<file path="config.mk">
export PLATFORM = ihp-sg13g2
export DESIGN_NAME = bin_to_bcd_display
export DESIGN_NICKNAME = d
export VERILOG_FILES = /design/src/rtl/bin_to_bcd_display_pkg.sv /design/src/rtl/bin_to_bcd_display_dd_add3.sv /design/src/rtl/bin_to_bcd_display.sv
export SDC_FILE = /design/constraint.sdc
export NUM_CORES = 1
export LEC_CHECK = 0
export BUFFER_PORTS_ARGS = -buffer_cell sg13g2_buf_2
export CAP_MARGIN = 0
export CORE_UTILIZATION = 56
export DETAILED_ROUTE_END_ITERATION = 7
export PLACE_DENSITY = 0.82
export SLEW_MARGIN = 20
export SYNTH_ARGS = -nofsm -noshare
export SYNTH_HDL_FRONTEND = slang
export SYNTH_SLANG_ARGS = --single-unit
</file>
<file path="constraint.sdc">
create_clock -name clk -period 1.8 [get_ports clk]
set_clock_uncertainty 0.15 [all_clocks]
set_input_delay 0.09 -clock clk [delete_from_list [all_inputs] [get_ports clk]]
set_output_delay 0.09 -clock clk [all_outputs]
set_load 0.03 [all_outputs]
</file>
<file path="src/rtl/bin_to_bcd_display_pkg.sv">
// bin_to_bcd_display_pkg: display codes, FSM states and BCD sizing shared by the converter
package bin_to_bcd_display_pkg;
  localparam logic [7:0] DISP_BLANK = 8'h0A;
  localparam logic [7:0] DISP_L     = 8'h0B;
  localparam logic [7:0] DISP_P     = 8'h0C;
  localparam logic [7:0] DISP_E     = 8'h0D;
  localparam logic [7:0] DISP_S     = 8'h0E;
  localparam logic [7:0] DISP_F     = 8'h0F;
  typedef enum logic [1:0] {IDLE = 2'd0, CONV = 2'd1, FMT = 2'd2} state_t;
  // Enough nibbles for every digit plus an overflow nibble, and for the full input range.
  function automatic int bcd_nibbles(input int w, input int d);
    int n;
    n = (w * 100 + 331) / 332;
    return (n > d + 1) ? n : d + 1;
  endfunction
endpackage

</file>
<file path="src/rtl/bin_to_bcd_display_dd_add3.sv">
// dd_add3: double-dabble correction, adds 3 to a BCD nibble that is 5 or more
module dd_add3 (
  input  logic [3:0] nib,
  output logic [3:0] adj
);
  always_comb adj = (nib >= 4'd5) ? nib + 4'd3 : nib;
endmodule

</file>
<file path="src/rtl/bin_to_bcd_display.sv">
// bin_to_bcd_display: iterative double-dabble converter producing blanked 7-segment digit codes
module bin_to_bcd_display
  import bin_to_bcd_display_pkg::*;
#(
  parameter int IN_WIDTH   = 20,
  parameter int NUM_DIGITS = 6,
  parameter int BLANK_LZ   = 1
) (
  input  logic                    clk,
  input  logic                    rst_n,
  input  logic                    start,
  input  logic [IN_WIDTH-1:0]     value,
  output logic                    ready,
  output logic                    done,
  output logic                    overflow,
  output logic [8*NUM_DIGITS-1:0] disp_codes
);
  localparam int BCD_N = bcd_nibbles(IN_WIDTH, NUM_DIGITS);
  localparam int BCD_W = 4 * BCD_N;
  localparam int CW    = $clog2(IN_WIDTH + 1);
  state_t                  state, state_n;
  logic [IN_WIDTH-1:0]     shift_reg;
  logic [BCD_W-1:0]        bcd_reg, bcd_adj, bcd_next;
  logic [CW-1:0]           cnt;
  logic                    last, ovf_fmt;
  logic [NUM_DIGITS:1]     seen;
  logic [8*NUM_DIGITS-1:0] codes_fmt;
  for (genvar g = 0; g < BCD_N; g++) begin : g_add3
    dd_add3 u_add3 (.nib(bcd_reg[4*g+:4]), .adj(bcd_adj[4*g+:4]));
  end
  assign bcd_next = BCD_W'({bcd_adj, shift_reg[IN_WIDTH-1]});
  assign ready    = (state == IDLE);
  assign last     = (state == CONV) && (cnt == CW'(1));
  // Formatting looks at the post-shift value so the codes land together with done.
  assign ovf_fmt  = |bcd_next[BCD_W-1:4*NUM_DIGITS];
  assign seen[NUM_DIGITS] = 1'b0;
  for (genvar d = 0; d < NUM_DIGITS; d++) begin : g_fmt
    if (d == 0) begin : g_lsd
      assign codes_fmt[7:0] = ovf_fmt ? DISP_E : {4'h0, bcd_next[3:0]};
    end else begin : g_upper
      assign seen[d] = seen[d+1] | (|bcd_next[4*d+:4]);
      assign codes_fmt[8*d+:8] = ovf_fmt ? DISP_BLANK :
                                 (BLANK_LZ != 0 && !seen[d]) ? DISP_BLANK :
                                 {4'h0, bcd_next[4*d+:4]};
    end
  end
  always_comb begin
    state_n = state;
    state_n = (state == IDLE && start) ? CONV :
              last                     ? FMT  :
              (state == FMT)           ? IDLE : state;
  end
  always_ff @(posedge clk or negedge rst_n) begin
    if (!rst_n) begin
      state      <= IDLE;
      shift_reg  <= '0;
      bcd_reg    <= '0;
      cnt        <= '0;
      done       <= 1'b0;
      overflow   <= 1'b0;
      disp_codes <= {NUM_DIGITS{DISP_BLANK}};
    end else begin
      state <= state_n;
      done  <= last;
      if (state == IDLE && start) begin
        shift_reg <= value;
        bcd_reg   <= '0;
        cnt       <= CW'(IN_WIDTH);
      end else if (state == CONV) begin
        shift_reg <= shift_reg << 1;
        bcd_reg   <= bcd_next;
        cnt       <= cnt - CW'(1);
      end
      if (last) begin
        disp_codes <= codes_fmt;
        overflow   <= ovf_fmt;
      end
    end
  end
endmodule

</file>
==> impl_metrics.ini, run 1 <==
[sta]
fin_crit_sh_pct = 89.40
setup_viol = 0
slew_headroom_pct = 90.64
period_needed_ns = 1.609
tns_ns = 0
hold_viol_final = 0
rsz0062_at_grt = false
max_freq_ghz = 0.6214
fanout_violations = 1
drv_slew = 0
tightest_slew_ns = 0.2347

[synth]
syn_inst = 459
ys_ff_latch = 81
synth_area_leaders = dfrbpq_1 55%, o21ai_1 11%, buf_1 4.4%
synthesis.area_sq_mm = 0.007270
syn_area_per_cell_sq_um = 15.84
synth.largest_area_cell = dfrbpq_1
synth_cell_type_count = 26
synth.top_cell.area_share_pct = 54.59
synth-warning-count = 1
seq_area_frac_synth_pct = 54.59

[clocking]
htreeDepth = 4
cts-buffers-inserted = 17
cts_tree = built
root_buffer = buf_4
clk_latency_ns = 0.33
clock_path_buffers = 2
clkTransAtPathRegs_ns = 0.04
clock_sinks = 81

[finish]
fillers = 569
fin_util_pct = 70.27
area_growth_pct = 20.01
layout_commonest_cell = o21ai_1
multi_input_area_sq_mm = 0.002682
num_antenna_cells = 0
finalNetCount = 596
largest_reg_flops = 28
drive_gt1_share_pct = 11.43
regArea_sq_mm = 0.003968
final_cell_mix = 89 x o21ai_1, 81 x dfrbpq_1, 62 x inv_1

[outcome]
violations = fanout limit
status = complete, but fails checks

[detailed_routing]
vias = 3648
antenna_left = 0
wl_per_cell_um = 24.63
avgViaCountPerCell = 6.225
route.detailed.drc = 0
routed_wl_um = 14440
firstDrtPassIters = 4
drtIter0Drc = 341

[setup_path]
critPathMaxStageDelay_ns = 0.31
cp-start-kind = flip-flop
path_cells = nand2b_1, or4_1, inv_4, nand3_1, or2_1, buf_1, o21ai_1
path_max_fanout = 8
arrival_ns = 1.65
slowest_stage = or4_1
crit_required_ns = 1.85
path_class = reg2reg
end_kind = flip-flop

[global_routing]
grt_max_degree = 17
grt_pass1_vias = 3653
overflow = 0
antenna_found_initial = 0
track_usage_pct = 9.218
grt_pass1_wl_um = 23390

[floorplan]
fp.coreArea_sq_mm = 0.01242
initial_core_util_pct = 58.55
ios = 74
die_area_sq_mm = 0.02218
die_height_um = 148.9
taps = 0
row_count = 29
fp.dieW_um = 148.9

[place]
portBuffers = 49
gp_congestion = 0.4936
post-dp-hpwl_um = 10050

[min_path]
min_path_type = reg2reg

[power]
powerDensity_mw_per_mm2 = 854.1
vdd.ir_drop.worst_v = 0.01402
p_leak_nw = 289.5

[job]
maxCapViolCount = 0
## repair_timing
action,CTS,global route
hold buffers,23,0
setup buffers,0,0
endpoints found under the hold margin,25,0
resized for setup,0,0
## report_power, final
group / switching [mW] / internal, mW
combinational: 1.49 / 0.902
clock: 0.486 / 0.695
sequential: 0.390 / 3.49
## cell type report
cell class / instances / share of cell area, %
Inverter: 48 / 3.057
Timing Repair Buffer: 119 / 13.31
Clock buffer: 17 / 4.492
Tie cell: 24 / 1.996
Sequential cell: 81 / 45.48
Multi-Input combinational cell: 282 / 30.73
Clock inverter: 15 / 0.9357
## cells in the mapped netlist
master and instances:
nand2_1 30, nand2b_1 6, tielo 1, and4_1 3
dfrbpq_1 81, xor2_1 6, a21o_1 11, a21oi_1 19
nor3_1 11, nand4_1 1, nand3_1 29, or3_1 3
a22oi_1 24, o21ai_1 89, buf_2 3, nand3b_1 2
inv_1 47, mux2_1 5, inv_4 1, nor2b_1 7
buf_1 44, or4_1 1, xnor2_1 3, nor2_1 23
and2_1 3, or2_1 6
## logic make-up after synthesis
kind of cell / Yosys count / share of synthesized area (%)
AOI/OAI and AO/OA: 143 / 18.98
and+or+nand+nor: 125 / 14.85
buffers and inverters: 95 / 8.436
DFF: 81 / 54.59
xor gates and xnor gates: 9 / 1.797
muxes: 5 / 1.248
other: 1 / 0.09984
## metal layers
metal	track usage (%)	wire (um)
Metal5	0	46
Metal4	0.7060	1068
Metal2	25.02	7799
Metal3	12.67	5520
## critical path: cells and delay by family, from the launching register on
family	cells	cell delay [ns]
compound gates	1	0.11
flops	1	0.24
simple gates	4	0.76
buf+inv	2	0.22
## worst paths after layout
check                                from        endpoint  slack (ns)  cells past startpoint
min in group asynchronous           rst_n   shift_reg[14]        0.22                      2
max reg2reg                      state[0]   disp_codes[8]        0.19                      7
min                        disp_codes[17]  disp_codes[17]        0.13                      2
max in group asynchronous           rst_n     bcd_reg[11]        0.72                      4
max                              state[0]   disp_codes[8]        0.19                      7
min reg2reg                disp_codes[17]  disp_codes[17]        0.13                      2
## per-stage QoR
stage               instance area [sq um]  hold WS, ns  setup WS [ns]  total power, mW  instances
floorplan                            7437      0.03701         0.3556            5.484        482
global placement                     7876       0.1227         0.3250            6.066        531
detailed placement                   7876       0.1293         0.2700            6.169        531
CTS                                  8725       0.1396         0.2615            7.385        586
global route                         8725       0.1469         0.1256            7.876        586
finish                               8725       0.1325         0.1908            7.453        586
(Power assumes the default switching activity.)
==> run 2: changes to the inputs <==
CORE_UTILIZATION = 57   (was 56)
CTS_BUF_LIST = sg13g2_buf_2   (was unset)
PLACE_DENSITY = 0.83   (was 0.82)
==> run 2 against run 1 <==
The flow still finishes with violations (fanout limit). Final area decreased by 3.1%. Cell count decreased by 0.34%. Non-clock buffer count down 2. Power shrank 8.1%. Hold slack got worse by 0.12 ns.
==> impl_metrics.ini, run 2 (same netlist as run 1, synthesis figures left out) <==
[outcome]
status = complete, but fails checks
violations = fanout limit

[power]
power.internal_mw = 4.574
sw_frac_of_total_pct = 33.19
vdd.ir_drop.worst_v = 0.008389
p_seq_share_pct = 56.0
power.share.clock_pct = 9.1
powerDensity_mw_per_mm2 = 809.5
p_leak_nw = 290.7
p_comb_share_pct = 34.8
power.switching_mw = 2.272

[detailed_routing]
wl_per_cell_um = 24.25
route.detailed.drc = 0
wl_metal3_um = 5806
routed_wl_um = 14160
firstDrtPassIters = 4
avgViaCountPerCell = 6.158
drtIter0Drc = 302
antenna_left = 0
metal2_length_um = 7593
vias = 3596
route.metal4.wl_um = 762

[sta]
period_needed_ns = 1.533
tns_ns = 0
slew_headroom_pct = 87.39
rsz0062_at_grt = false
max_freq_ghz = 0.6521
fin_crit_sh_pct = 85.19
holdWs_ns = 0.01662
setup_viol = 0
worst_slack_ns = 0.2665
drv_slew = 0
fanout_violations = 1
hold_viol_final = 0
tightest_slew_ns = 0.3163

[global_routing]
grt_max_degree = 17
antenna_found_initial = 0
track_usage_pct = 9.132
grt_pass1_vias = 3559
grt_pass1_wl_um = 22750
overflow = 0

[finish]
num_antenna_cells = 0
regArea_sq_mm = 0.003968
layout_commonest_cell = o21ai_1
finalNetCount = 594
fillers = 575
multi_input_area_sq_mm = 0.002682
fin_util_pct = 68.69
drive_gt1_share_pct = 11.64
largest_reg_flops = 28
area_growth_pct = 16.32
stdcell_count = 584
final_cell_mix = 89 x o21ai_1, 81 x dfrbpq_1, 67 x buf_2

[min_path]
min_path_type = in2reg

[clocking]
clock_path_buffers = 2
cts_tree = built
hold_buffers = 21
clk_latency_ns = 0.36
htreeDepth = 4
postCtsSetupBuffers = 0
clkTransAtPathRegs_ns = 0.09
root_buffer = buf_2
clock_sinks = 81
cts-buffers-inserted = 17
cts_resized = 0

[floorplan]
row_count = 29
initial_core_util_pct = 59.05
die_area_sq_mm = 0.02188
die_height_um = 147.9
fp.dieW_um = 147.9
ios = 74
taps = 0
fp.coreArea_sq_mm = 0.01231

[setup_path]
path_max_fanout = 8
end_kind = flip-flop
crit_required_ns = 1.87
arrival_ns = 1.61
path_class = reg2reg
cp-start-kind = flip-flop

[place]
portBuffers = 49
dp.cells = 531
gp_congestion = 0.5502
pre_cts_ws_ns = 0.3345
post-dp-hpwl_um = 10300

[job]
maxCapViolCount = 0
## run 2: cell types whose count changed in the layout (fill, tap and decap cells not counted), sizes merged
cell / previous run / this run
dlygate4sd3: 23 / 21
## run 2: final timing paths
| check | start | endpoint | slack, ns | depth (start not counted) |
|---|---|---|---|---|
| max in group asynchronous | rst_n | disp_codes[2] | 0.81 | 4 |
| worst max register to register | state[0] | shift_reg[1] | 0.27 | 7 |
| worst min register to register | disp_codes[17] | disp_codes[17] | 0.15 | 2 |
| worst max-delay path | state[0] | shift_reg[1] | 0.27 | 7 |
| worst min-delay path | start | bcd_reg[4] | 0.02 | 4 |
| min in group asynchronous | rst_n | shift_reg[17] | 0.18 | 2 |
## run 2: worst max-delay path, stage by stage (launching register included)
cell and delay, ns:
dfrbpq_1 0.22, nor2_1 0.14, and2_1 0.14, buf_1 0.17, buf_1 0.20, buf_1 0.21
a22oi_1 0.11, o21ai_1 0.07
## run 2: area by class of cell
class                   instances  share of cell area [%]
repair buffers                117                   13.37
clock buffers                  17                   1.824
clock inverters                15                  0.9655
inverters                      48                   3.154
multi-input cells             282                   31.71
tie cells                      24                   2.060
flip-flops and latches         81                   46.92
## run 2: per-layer routing
metal,track usage (%),vias up,part of all wire [%]
Metal3,12.91,123,41
Metal1,-,1815,-
Metal2,24.69,1658,54
Metal5,0,-,0
Metal4,0.3805,0,5.4
## run 2: power by group through the flow
stage / Sequential [mW] / Clock, mW / Combinational (mW)
floorplan: 3.87 / 0 / 1.62
detailed placement: 3.88 / 0 / 2.31
finish: 3.84 / 0.625 / 2.38
CTS: 3.83 / 0.622 / 2.36
global route: 3.89 / 0.710 / 2.65
global placement: 3.85 / 0 / 2.22
## run 2: through the flow
stage | cell area, sq um | total power [mW]
after global routing | 8457 | 7.251
after detailed placement | 7878 | 6.190
final | 8457 | 6.846
after floorplan | 7437 | 5.484
after global placement | 7878 | 6.072
after CTS | 8457 | 6.808
